--- config.mk ---
export PLATFORM = asap7
export DESIGN_NAME = seq_decoder
export DESIGN_NICKNAME = d
export VERILOG_FILES = /design/src/rtl/seq_decoder_pkg.sv /design/src/rtl/seq_decoder_scan_ctr.sv /design/src/rtl/seq_decoder.sv
export SDC_FILE = /design/constraint.sdc
export NUM_CORES = 1
export LEC_CHECK = 0
export BUFFER_PORTS_ARGS = -buffer_cell BUFx2_ASAP7_75t_R
export CAP_MARGIN = 10
export CORE_ASPECT_RATIO = 1.25
export CORE_MARGIN = 1
export CORE_UTILIZATION = 30
export CORNER = WC
export CTS_CLUSTER_SIZE = 10
export DETAILED_ROUTE_END_ITERATION = 12
export PLACE_DENSITY = 0.52
export SLEW_MARGIN = 5
export SYNTH_ARGS = -nofsm -noshare
export SYNTH_HDL_FRONTEND = slang
export SYNTH_SLANG_ARGS = --single-unit
--- constraint.sdc ---
# times in ps, capacitances in fF
create_clock -name clk -period 310 [get_ports clk]
set_clock_uncertainty 10 [all_clocks]
set_input_delay 31 -clock clk [delete_from_list [all_inputs] [get_ports clk]]
set_output_delay 31 -clock clk [all_outputs]
set_load 5 [all_outputs]
--- src/rtl/seq_decoder_pkg.sv ---
// Shared types and code generators for seq_decoder.
// Codes are built at the widest legal size (MAX_IN_W = 8, 256 outputs);
// users truncate the result to their own output width.
package seq_decoder_pkg;

    localparam int unsigned MAX_IN_W  = 8;
    localparam int unsigned MAX_OUT_W = 1 << MAX_IN_W;

    typedef enum logic {
        DIRECT = 1'b0,
        SCAN   = 1'b1
    } state_e;

    localparam logic MODE_ONEHOT = 1'b0;
    localparam logic MODE_THERMO = 1'b1;

    // Bit sel set, all others clear.
    function automatic logic [MAX_OUT_W-1:0] onehot(input logic [MAX_IN_W-1:0] sel);
        return MAX_OUT_W'(1) << sel;
    endfunction

    // Bits 0..sel set. For sel = MAX_OUT_W-1 the shift overflows to zero,
    // so the subtraction still yields all ones.
    function automatic logic [MAX_OUT_W-1:0] thermo(input logic [MAX_IN_W-1:0] sel);
        return (MAX_OUT_W'(2) << sel) - MAX_OUT_W'(1);
    endfunction

endpackage

--- src/rtl/seq_decoder_scan_ctr.sv ---
// Scan position generator: a dwell counter that holds each position for
// DWELL cycles, and a scan index that wraps naturally at 2**IN_W.
//   clk, rst_n  : clock, synchronous active-low reset
//   clr         : return dwell and scan_idx to 0 (wins over en)
//   en          : advance the dwell counter this cycle
//   step_c      : combinational; scan_idx advances at the coming edge
//   scan_idx    : registered scan position
module seq_decoder_scan_ctr
    import seq_decoder_pkg::*;
#(
    parameter int unsigned IN_W  = 2,
    parameter int unsigned DWELL = 4
) (
    input  logic            clk,
    input  logic            rst_n,
    input  logic            clr,
    input  logic            en,
    output logic            step_c,
    output logic [IN_W-1:0] scan_idx
);

    localparam int unsigned DW_W = (DWELL > 1) ? $clog2(DWELL) : 1;

    logic [DW_W-1:0] dwell_q, dwell_d;
    logic [IN_W-1:0] scan_idx_q, scan_idx_d;

    assign step_c   = en && !clr && (dwell_q == DW_W'(DWELL - 1));
    assign scan_idx = scan_idx_q;

    // Next-state for the dwell counter and scan index.
    always_comb begin
        dwell_d    = dwell_q;
        scan_idx_d = scan_idx_q;
        if (clr) begin
            dwell_d    = '0;
            scan_idx_d = '0;
        end else if (step_c) begin
            dwell_d    = '0;
            scan_idx_d = IN_W'(scan_idx_q + IN_W'(1));
        end else if (en) begin
            dwell_d    = DW_W'(dwell_q + DW_W'(1));
        end
    end

    always_ff @(posedge clk) begin
        if (!rst_n) begin
            dwell_q    <= '0;
            scan_idx_q <= '0;
        end else begin
            dwell_q    <= dwell_d;
            scan_idx_q <= scan_idx_d;
        end
    end

endmodule

--- src/rtl/seq_decoder.sv ---
// Registered binary-to-2**IN_W decoder with valid/ready handshake,
// one-hot or thermometer output code, and an autonomous scan mode that walks
// a one-hot strobe across the outputs, DWELL cycles per position.
//   clk, rst_n          : clock, synchronous active-low reset
//   in_valid/in_ready   : input handshake carrying in_sel and in_mode
//   in_sel, in_mode     : binary select; 0 = one-hot, 1 = thermometer
//   scan_en             : level request for scan mode
//   out_valid/out_ready : output handshake (out_ready ignored in scan)
//   out_y               : registered decoded output
//   scan_idx            : registered scan position
module seq_decoder
    import seq_decoder_pkg::*;
#(
    parameter  int unsigned IN_W  = 2,
    parameter  int unsigned DWELL = 4,
    localparam int unsigned OUT_W = 1 << IN_W
) (
    input  logic             clk,
    input  logic             rst_n,
    input  logic             in_valid,
    output logic             in_ready,
    input  logic [IN_W-1:0]  in_sel,
    input  logic             in_mode,
    input  logic             scan_en,
    output logic             out_valid,
    input  logic             out_ready,
    output logic [OUT_W-1:0] out_y,
    output logic [IN_W-1:0]  scan_idx
);

    state_e           state_q, state_d;
    logic [OUT_W-1:0] out_y_q, out_y_d;
    logic             out_valid_q, out_valid_d;
    logic             ctr_clr, ctr_en, scan_step_c;
    logic             slot_free;
    logic [IN_W-1:0]  scan_idx_next;

    seq_decoder_scan_ctr #(
        .IN_W  (IN_W),
        .DWELL (DWELL)
    ) u_scan_ctr (
        .clk      (clk),
        .rst_n    (rst_n),
        .clr      (ctr_clr),
        .en       (ctr_en),
        .step_c   (scan_step_c),
        .scan_idx (scan_idx)
    );

    // Output register is free when empty or being drained this cycle.
    assign slot_free = !out_valid_q || out_ready;
    assign in_ready  = rst_n && (state_q == DIRECT) && !scan_en && slot_free;
    assign out_valid = out_valid_q;
    assign out_y     = out_y_q;

    // Position the strobe must show after this edge, so out_y tracks scan_idx.
    assign scan_idx_next = scan_step_c ? IN_W'(scan_idx + IN_W'(1)) : scan_idx;

    // Next-state and output-register logic.
    always_comb begin
        state_d     = state_q;
        out_y_d     = out_y_q;
        out_valid_d = out_valid_q;
        ctr_clr     = 1'b0;
        ctr_en      = 1'b0;
        unique case (state_q)
            DIRECT: begin
                if (scan_en && slot_free) begin
                    state_d     = SCAN;
                    ctr_clr     = 1'b1;
                    out_y_d     = OUT_W'(onehot('0));
                    out_valid_d = 1'b1;
                end else if (in_valid && in_ready) begin
                    out_y_d     = (in_mode == MODE_THERMO)
                                ? OUT_W'(thermo(MAX_IN_W'(in_sel)))
                                : OUT_W'(onehot(MAX_IN_W'(in_sel)));
                    out_valid_d = 1'b1;
                end else if (out_valid_q && out_ready) begin
                    out_valid_d = 1'b0;
                end
            end
            SCAN: begin
                if (!scan_en) begin
                    state_d     = DIRECT;
                    ctr_clr     = 1'b1;
                    out_y_d     = '0;
                    out_valid_d = 1'b0;
                end else begin
                    ctr_en      = 1'b1;
                    out_y_d     = OUT_W'(onehot(MAX_IN_W'(scan_idx_next)));
                    out_valid_d = 1'b1;
                end
            end
            default: begin
                state_d = DIRECT;
            end
        endcase
    end

    always_ff @(posedge clk) begin
        if (!rst_n) begin
            state_q     <= DIRECT;
            out_y_q     <= '0;
            out_valid_q <= 1'b0;
        end else begin
            state_q     <= state_d;
            out_y_q     <= out_y_d;
            out_valid_q <= out_valid_d;
        end
    end

endmodule

==> impl_metrics.yaml, run 1 <==
global_routing:
  grt_pass1_vias: 711
  grt_pass1_wl_um: 275
  grt_max_degree: 11
  grt_overflow: 0
  grt_usage: 0.03818
place:
  pre_cts_ws_ps: -7.196
  hpwl_um: 136.2
  dp.cells: 139
  gp_congestion: 0.4845
  numPortBuffers: 15
pwr:
  combPwrFrac: 0.260
  leakage_nw: 174.2
  swShare: 0.2939
  clkPwrFrac: 0.307
  power_density_mw_per_mm2: 5852
  switchingPower_mw: 0.02262
  seq_power_share: 0.433
  total_power_mw: 0.07696
  internal-power_mw: 0.05417
  irDropWorstVdd_uv: 2863
timing:
  fin_ws_ps: -4.095
  slew_viol_final: 0
  tightestPinTransition_ps: 80.56
  timing.hold.ws_ps: 13.01
  setup_viol_count_final: 2
  fmax_mhz: 3184
  period_needed_ps: 314.1
  min_period_over_period: 1.013
  hold_viol: 0
  relSlewSlack: 0.7482
  grt_setup_unrepaired: "true"
die:
  io_pins: 16
  core_sq_um: 29.19
  dieArea_sq_um: 56.95
  initial_core_util: 0.3152
  rows: 22
  die_w_um: 6.953
  die_y_um: 8.191
critical_path:
  r2r_slack_ps: -4
  path_buf_inv: 2
  worstSetupEndpointType: "flip-flop"
  required_ps: 345
  slowest_delay_ps: 103
  cp.arrival_ps: 349
  crit_path_max_fanout: 5
  crit_family: "flip-flops"
  crit_chain: "BUFx6f > INVx8 > AND4x2 > AO221x1 > AND3x2"
  critPathLaunchType: "flip-flop"
  cpMaxStageDelayCell: "DFFHQNx2"
  critPathKind: "flip-flop to flip-flop"
logic_synthesis:
  yosysWarnings: 1
  ys_ff_latch: 10
  synthDistinctLibCells: 27
  seq_area_frac_synth: 0.3170
  syn-cell-area_sq_um: 9.200
  syn_nets: 82
  syn_area_per_cell_sq_um: 0.1243
  syn_inst: 74
layout:
  final_util: 0.4505
  antenna_cells: 0
  layout_commonest_cell: "BUFx2"
  finalNetCount: 115
  layout_common_cells: "BUFx2, INVx1, DFFHQNx1"
  fillerInstances: 172
  instances_no_fill: 150
  multi_input_area_sq_um: 5.103
  syn_to_final_growth_pct: 42.95
  final_layout_size_suffix_gt1_frac: 0.5755
  regArea_sq_um: 2.931
clock_tree:
  clk_latency_ps: 60
  hold_buffers: 0
  cts_tree: "done"
  path_clk_slew_ps: 34
  cts-root-buf: "BUFx2"
  cts-buffers-inserted: 3
  clock_path_buffers: 2
  cts.htree.levels: 1
  cts.sinks: 10
drt:
  detail-route-antenna-nets: 0
  via_per_inst: 4.927
  vias: 739
  wl_per_cell_um: 1.193
  dr.first_iter.drc_count: 16
  drtPass1Iterations: 2
  drc: 0
  routed_wl_um: 179
outcome:
  status: "complete, but fails checks"
  violations: "setup timing"
worst_hold_path:
  holdCritPathClass: "input port to flip-flop"
flow_run:
  drv_cap: 0
-- path summary, 6_finish.rpt --
check	from	to	cells past startpoint
setup / recovery	state_q$_SDFF_PN0_	out_y[1]$_SDFFE_PN0P_	5
hold / removal	scan_en	out_valid$_SDFFE_PN0P_	2
setup reg to reg	state_q$_SDFF_PN0_	out_y[1]$_SDFFE_PN0P_	5
hold reg to reg	out_y[1]$_SDFFE_PN0P_	out_y[1]$_SDFFE_PN0P_	2
-- state kept, by name, summed over array words and instances (netlist names) --
signal and flops:
out_y 4, out_valid 1, state_q 1, u_scan_ctr.scan_idx 2, u_scan_ctr.dwell_q 2
-- area by class of cell --
cell class	instances	area share
clock buffers	4	0.02550
inverters	14	0.05654
multi-input cells	46	0.3880
flip-flops and latches	10	0.2228
well taps	44	0.09756
repair buffers	32	0.2095
-- per-layer routing --
metal,GRT usage,wire length [um],up-vias
M5,0.01915,7,0
M7,0,0,-
M4,0.02367,16,12
M2,0.07046,64,372
M6,0,0,0
M1,-,-,320
M3,0.07448,91,35
-- worst register-to-register path, stage delays in order (launching register included) --
cell	delay (ps)
DFFHQNx2	103
BUFx6f	41
INVx8	13
AND4x2	51
AO221x1	41
AND3x2	40
-- Yosys cell counts, drive strengths merged --
library cell / instances / share of area
INV: 14 / 0.079
OA21: 2 / 0.022
XNOR2: 1 / 0.019
OAI21: 2 / 0.025
AOI21: 4 / 0.051
AND3: 5 / 0.051
AND4: 2 / 0.024
OA211: 7 / 0.089
AO21: 4 / 0.038
BUF: 4 / 0.055
OR5: 1 / 0.013
AND2: 4 / 0.038
XOR2: 1 / 0.017
OA31: 1 / 0.024
OR3: 2 / 0.019
AO32: 1 / 0.013
DFFHQN: 10 / 0.32
OR2: 1 / 0.0095
AO221: 3 / 0.049
NOR2: 2 / 0.019
NAND2: 3 / 0.029
-- what timing repair did --
item	in CTS	in global routing
pin swaps	5	5
endpoints found under the setup margin	5	10
gates resized for setup	2	8
setup buffers	5	2
gates cloned	0	0
-- power by group through the flow --
| stage | clock network [mW] | registers, mW | logic [mW] |
|---|---|---|---|
| floorplan | 0 | 0.0347 | 0.0137 |
| global placement | 0 | 0.0345 | 0.0187 |
| detailed placement | 0 | 0.0345 | 0.0186 |
| CTS | 0.0237 | 0.0333 | 0.0197 |
| global route | 0.0250 | 0.0334 | 0.0209 |
| finish | 0.0236 | 0.0333 | 0.0200 |
-- logic make-up (layout without fill, tap and decap cells) --
| family | Yosys count | in the layout | share of synthesized area |
|---|---|---|---|
| flip-flops | 10 | 10 | 0.3170 |
| AO/OA/AOI/OAI | 24 | 24 | 0.3106 |
| buffers and inverters | 18 | 50 | 0.1347 |
| AND/OR/NAND/NOR | 20 | 20 | 0.2013 |
| XOR/XNOR | 2 | 2 | 0.03645 |
-- metrics by stage --
step	setup TNS, ps	instance area (sq um)
floorplan	-69.53	9.229
global placement	-11.30	12.04
detailed placement	-15.82	12.04
CTS	-6.833	12.80
global route	-31.38	13.15
finish	-6.408	13.15
Power figures use the tool's default switching activity.
==> inputs of run 2 (changes only) <==
- BUFFER_PORTS_ARGS: -buffer_cell BUFx2_ASAP7_75t_R -> not set
- DONT_BUFFER_PORTS: not set -> 1
- PLACE_DENSITY: 0.52 -> 0.47
==> run 2 against run 1 <==
Against the previous run: the flow still finishes with violations (setup timing); sequential share of layout area rose by 0.95 points; clock power about the same; via count is 2.7% lower; global-route usage rose by 0.52 points; worst hold slack worse by 4.1 ps; worst setup slack better by 2.2 ps; register-to-register slack gained 2 ps; combinational power down 14%; largest cell class unchanged.
==> impl_metrics.yaml, run 2 (synthesized netlist as in run 1, its figures left out) <==
critical_path:
  crit_chain: "BUFx6f > INVx8 > AND4x2 > AO221x1 > AND3x2"
  r2r_slack_ps: -2
  crit_path_max_fanout: 5
  worstSetupEndpointType: "flip-flop"
  cpMaxStageDelayCell: "DFFHQNx2"
  critPathLaunchType: "flip-flop"
  cp.arrival_ps: 347
  required_ps: 345
  critPathKind: "flip-flop to flip-flop"
  slowest_delay_ps: 103
timing:
  grt_setup_unrepaired: "true"
  slew_viol_final: 0
  hold_viol: 0
  setup_viol_count_final: 1
  fin_ws_ps: -1.938
  fmax_mhz: 3206
  min_period_over_period: 1.006
  fin_tns_setup_ps: -1.938
  relSlewSlack: 0.7417
  period_needed_ps: 311.9
  tightestPinTransition_ps: 82.64
layout:
  largest_reg_flops: 4
  fillerInstances: 151
  instances_no_fill: 142
  layout_common_cells: "BUFx2, INVx1, DFFHQNx1"
  layout_commonest_cell: "BUFx2"
  antenna_cells: 0
  fin_area_sq_um: 12.61
  final_layout_size_suffix_gt1_frac: 0.5510
  syn_to_final_growth_pct: 37.08
  finalNetCount: 107
clock_tree:
  cts_tree: "done"
  path_clk_slew_ps: 34
  cts.htree.levels: 1
  cts-buffers-inserted: 3
  cts-root-buf: "BUFx2"
  cts.sinks: 10
  clock_path_buffers: 2
  clk_latency_ps: 60
die:
  rows: 22
  die_y_um: 8.191
  die_w_um: 6.953
  io_pins: 16
  initial_core_util: 0.3152
  dieArea_sq_um: 56.95
  core_sq_um: 29.19
pwr:
  seq_power_share: 0.450
  internal-power_mw: 0.05264
  switchingPower_mw: 0.02126
  irDropWorstVdd_uv: 2955
  total_power_mw: 0.07407
  combPwrFrac: 0.234
  clkPwrFrac: 0.315
  swShare: 0.2871
  leakage_nw: 167.4
  power_density_mw_per_mm2: 5873
global_routing:
  grt_max_degree: 9
  grt_overflow: 0
  grt_pass1_vias: 705
  grt_pass1_wl_um: 310
  grt_usage: 0.04333
drt:
  drc: 0
  dr.first_iter.drc_count: 20
  via_per_inst: 5.063
  wl_per_cell_um: 1.303
  detail-route-antenna-nets: 0
  drtPass1Iterations: 2
  vias: 719
  routed_wl_um: 185
outcome:
  violations: "setup timing"
  status: "complete, but fails checks"
place:
  dp.cells: 128
  numPortBuffers: 0
  place_area_sq_um: 11.20
  gp_congestion: 0.4971
  hpwl_um: 141
flow_run:
  drv_cap: 0
worst_hold_path:
  holdCritPathClass: "input port to flip-flop"
==> run 2: metal layers <==
layer / track usage / vias to the layer above / routed length, um / part of all wire
M1: - / 304 / - / -
M2: 0.07697 / 368 / 69 / 0.37
M3: 0.08762 / 35 / 90 / 0.49
M4: 0.02654 / 12 / 15 / 0.081
M5: 0.02135 / 0 / 10 / 0.054
M6: 0 / 0 / 0 / 0
M7: 0 / - / 0 / 0
==> run 2: through the flow <==
stage                 util  hold slack, ps  worst slack (ps)
finish              0.4321           8.928            -1.938
global route        0.4321           8.768            -8.720
CTS                 0.4111           7.138            -8.564
detailed placement  0.3836           27.88            -4.958
global placement    0.3836           27.44            -3.921
floorplan                -           25.97            -19.15
==> run 2: timing repair <==
action	CTS	global route
pin swaps	4	9
setup buffers	1	6
gates cloned	0	0
endpoints found under the hold margin	7	0
hold buffers	4	0
setup endpoints to repair	8	10
gates resized for setup	6	6
==> run 2: final cells by class <==
| cell class | count | area, sq um | share of cell area |
|---|---|---|---|
| Sequential cell | 10 | 2.931 | 0.2324 |
| Inverter | 14 | 0.7582 | 0.06012 |
| Tap cell | 44 | 1.283 | 0.1017 |
| Clock buffer | 4 | 0.3353 | 0.02659 |
| Timing Repair Buffer | 24 | 2.187 | 0.1734 |
| Multi-Input combinational cell | 46 | 5.118 | 0.4058 |
==> run 2: critical path: cells and delay by family, from the launching register on <==
family,cells,cell delay [ps]
compound gates,1,42
buf+inv,2,53
flops,1,103
simple gates,2,88
==> run 2: path summary, 6_finish.rpt <==
kind                                               to                   from  cells past startpoint
worst max-delay path            out_y[1]$_SDFFE_PN0P_     state_q$_SDFF_PN0_                      5
worst min-delay path            out_y[1]$_SDFFE_PN0P_                scan_en                      3
worst max register to register  out_y[1]$_SDFFE_PN0P_     state_q$_SDFF_PN0_                      5
worst min register to register  out_y[0]$_SDFFE_PN0P_  out_y[0]$_SDFFE_PN0P_                      2
==> run 2: power by group through the flow <==
stage | Clock, mW | Combinational (mW) | Sequential, mW
3_3_place_gp | 0 | 0.0151 | 0.0345
5_1_grt | 0.0245 | 0.0182 | 0.0335
4_1_cts | 0.0238 | 0.0164 | 0.0334
2_1_floorplan | 0 | 0.0137 | 0.0347
3_5_place_dp | 0 | 0.0151 | 0.0345
6_report | 0.0234 | 0.0173 | 0.0334
==> inputs of run 3 (changes only) <==
- CELL_PAD_IN_SITES_DETAIL_PLACEMENT: not set -> 0
- CELL_PAD_IN_SITES_GLOBAL_PLACEMENT: not set -> 1
- CTS_BUF_LIST: not set -> BUFx4_ASAP7_75t_R
- GPL_ROUTABILITY_DRIVEN: not set -> 0
- PLACE_DENSITY: 0.47 -> 0.56
==> run 3 against run 2 <==
Against the previous run: the flow still finishes with violations (setup timing); register-to-register slack about the same; critical endpoint is now in_ready; largest power group unchanged; worst hold slack worse by 5.3 ps; maximum frequency down 3.8%.
==> impl_metrics.yaml, run 3 (synthesized netlist as in run 1, its figures left out) <==
outcome:
  status: "complete, but fails checks"
  violations: "setup timing"
drt:
  detail-route-antenna-nets: 0
  via_per_inst: 5.343
  vias: 764
  dr.first_iter.drc_count: 8
  drc: 0
  routed_wl_um: 186
  wl_per_cell_um: 1.301
  drtPass1Iterations: 2
critical_path:
  worstSetupStartpoint: "out_valid$_SDFFE_PN0P_"
  cp.arrival_ps: 283
  crit_chain: "OR2x2 > BUFx6f > AND4x2"
  cpMaxStageDelayCell: "DFFHQNx1"
  crit_path_max_fanout: 2
  reg2reg_from: "out_valid$_SDFFE_PN0P_"
  slowest_delay_ps: 81
  required_ps: 269
  critPathLaunchType: "flip-flop"
  critPathKind: "flip-flop to output pin"
  worstSetupEndpointType: "output pin"
place:
  pre_cts_ws_ps: -5.957
  hpwl_um: 143.7
  numPortBuffers: 0
clock_tree:
  cts.sinks: 10
  cts-root-buf: "BUFx4"
  cts_tree: "done"
  clock_path_buffers: 2
  clk_latency_ps: 68
  cts.htree.levels: 1
  cts-buffers-inserted: 3
  path_clk_slew_ps: 24
die:
  initial_core_util: 0.3152
  dieArea_sq_um: 56.95
  die_y_um: 8.191
  rows: 22
  io_pins: 16
  die_w_um: 6.953
  core_sq_um: 29.19
timing:
  fin_ws_ps: -14.24
  period_needed_ps: 324.2
  setup_viol_count_final: 3
  grt_setup_unrepaired: "true"
  relSlewSlack: 0.7411
  hold_viol: 0
  fin_tns_setup_ps: -16.85
  fmax_mhz: 3084
  timing.hold.ws_ps: 3.586
  min_period_over_period: 1.046
  slew_viol_final: 0
  tightestPinTransition_ps: 82.84
layout:
  regArea_sq_um: 2.931
  multi_input_area_sq_um: 5.059
  layout_common_cells: "BUFx2, INVx1, DFFHQNx1"
  finalNetCount: 108
  antenna_cells: 0
  largest_reg_flops: 4
  final_layout_size_suffix_gt1_frac: 0.5455
  layout_commonest_cell: "BUFx2"
  fillerInstances: 164
  syn_to_final_growth_pct: 36.77
worst_hold_path:
  holdCritPathClass: "input port to flip-flop"
  hp-start: "scan_en"
global_routing:
  grt_pass1_vias: 730
  grt_overflow: 0
  grt_max_degree: 9
  grt_pass1_wl_um: 295
  grt_usage: 0.04186
pwr:
  leakage_nw: 166.2
  power_density_mw_per_mm2: 6306
  irDropWorstVdd_uv: 2974
flow_run:
  drv_cap: 0
==> run 3: cell count changes in the layout (fill, tap and decap cells not counted), sizes merged <==
cell	delta
BUF	+1
==> run 3: cell type report <==
class | count | share of cell area
Clock buffer | 4 | 0.03245
Timing Repair Buffer | 25 | 0.1715
Inverter | 14 | 0.05910
Tap cell | 44 | 0.1020
Multi-Input combinational cell | 46 | 0.4021
Sequential cell | 10 | 0.2329
==> run 3: critical path: cells and delay by family (launching register included) <==
| family | cells | cell delay (ps) |
|---|---|---|
| simple gates | 2 | 108 |
| buf+inv | 1 | 24 |
| flops | 1 | 81 |
==> run 3: path summary, 6_finish.rpt <==
check	to	slack, ps	cells past startpoint
worst min-delay path	out_y[1]$_SDFFE_PN0P_	4	3
worst max-delay path	in_ready	-14	3
worst min register to register	out_y[0]$_SDFFE_PN0P_	90	2
worst max register to register	out_y[3]$_SDFFE_PN0P_	-2	6
==> run 3: power breakdown <==
part	switching [mW]	leakage [nW]	internal (mW)
Combinational	0.00893	132	0.00822
Clock	0.0106	6.60	0.0180
Sequential	0.00118	27.7	0.0322
Total	0.0207	166	0.0585
==> run 3: what timing repair did <==
item,4_1_cts,5_1_grt
resized for setup,9,2
hold buffers,4,0
setup buffers,7,0
pin swaps,3,1
hold endpoints to repair,7,0
endpoints found under the setup margin,5,8
==> run 3: metal layers <==
metal,track usage,vias to the layer above,routed length (um)
M4,0.02080,13,13
M1,-,306,-
M3,0.08762,36,93
M7,0,-,0
M5,0.02504,0,10
M6,0,0,0
M2,0.07143,409,68
==> run 3: metrics by stage <==
step	utilization	area [sq um]	total power [mW]	cells
after detailed placement	0.3811	11.12	0.04938	128
final	0.4311	12.58	0.07934	143
after global routing	0.4311	12.58	0.08191	143
after CTS	0.4301	12.55	0.07984	143
after global placement	0.3811	11.12	0.04937	128
after floorplan	-	9.229	0.04841	74
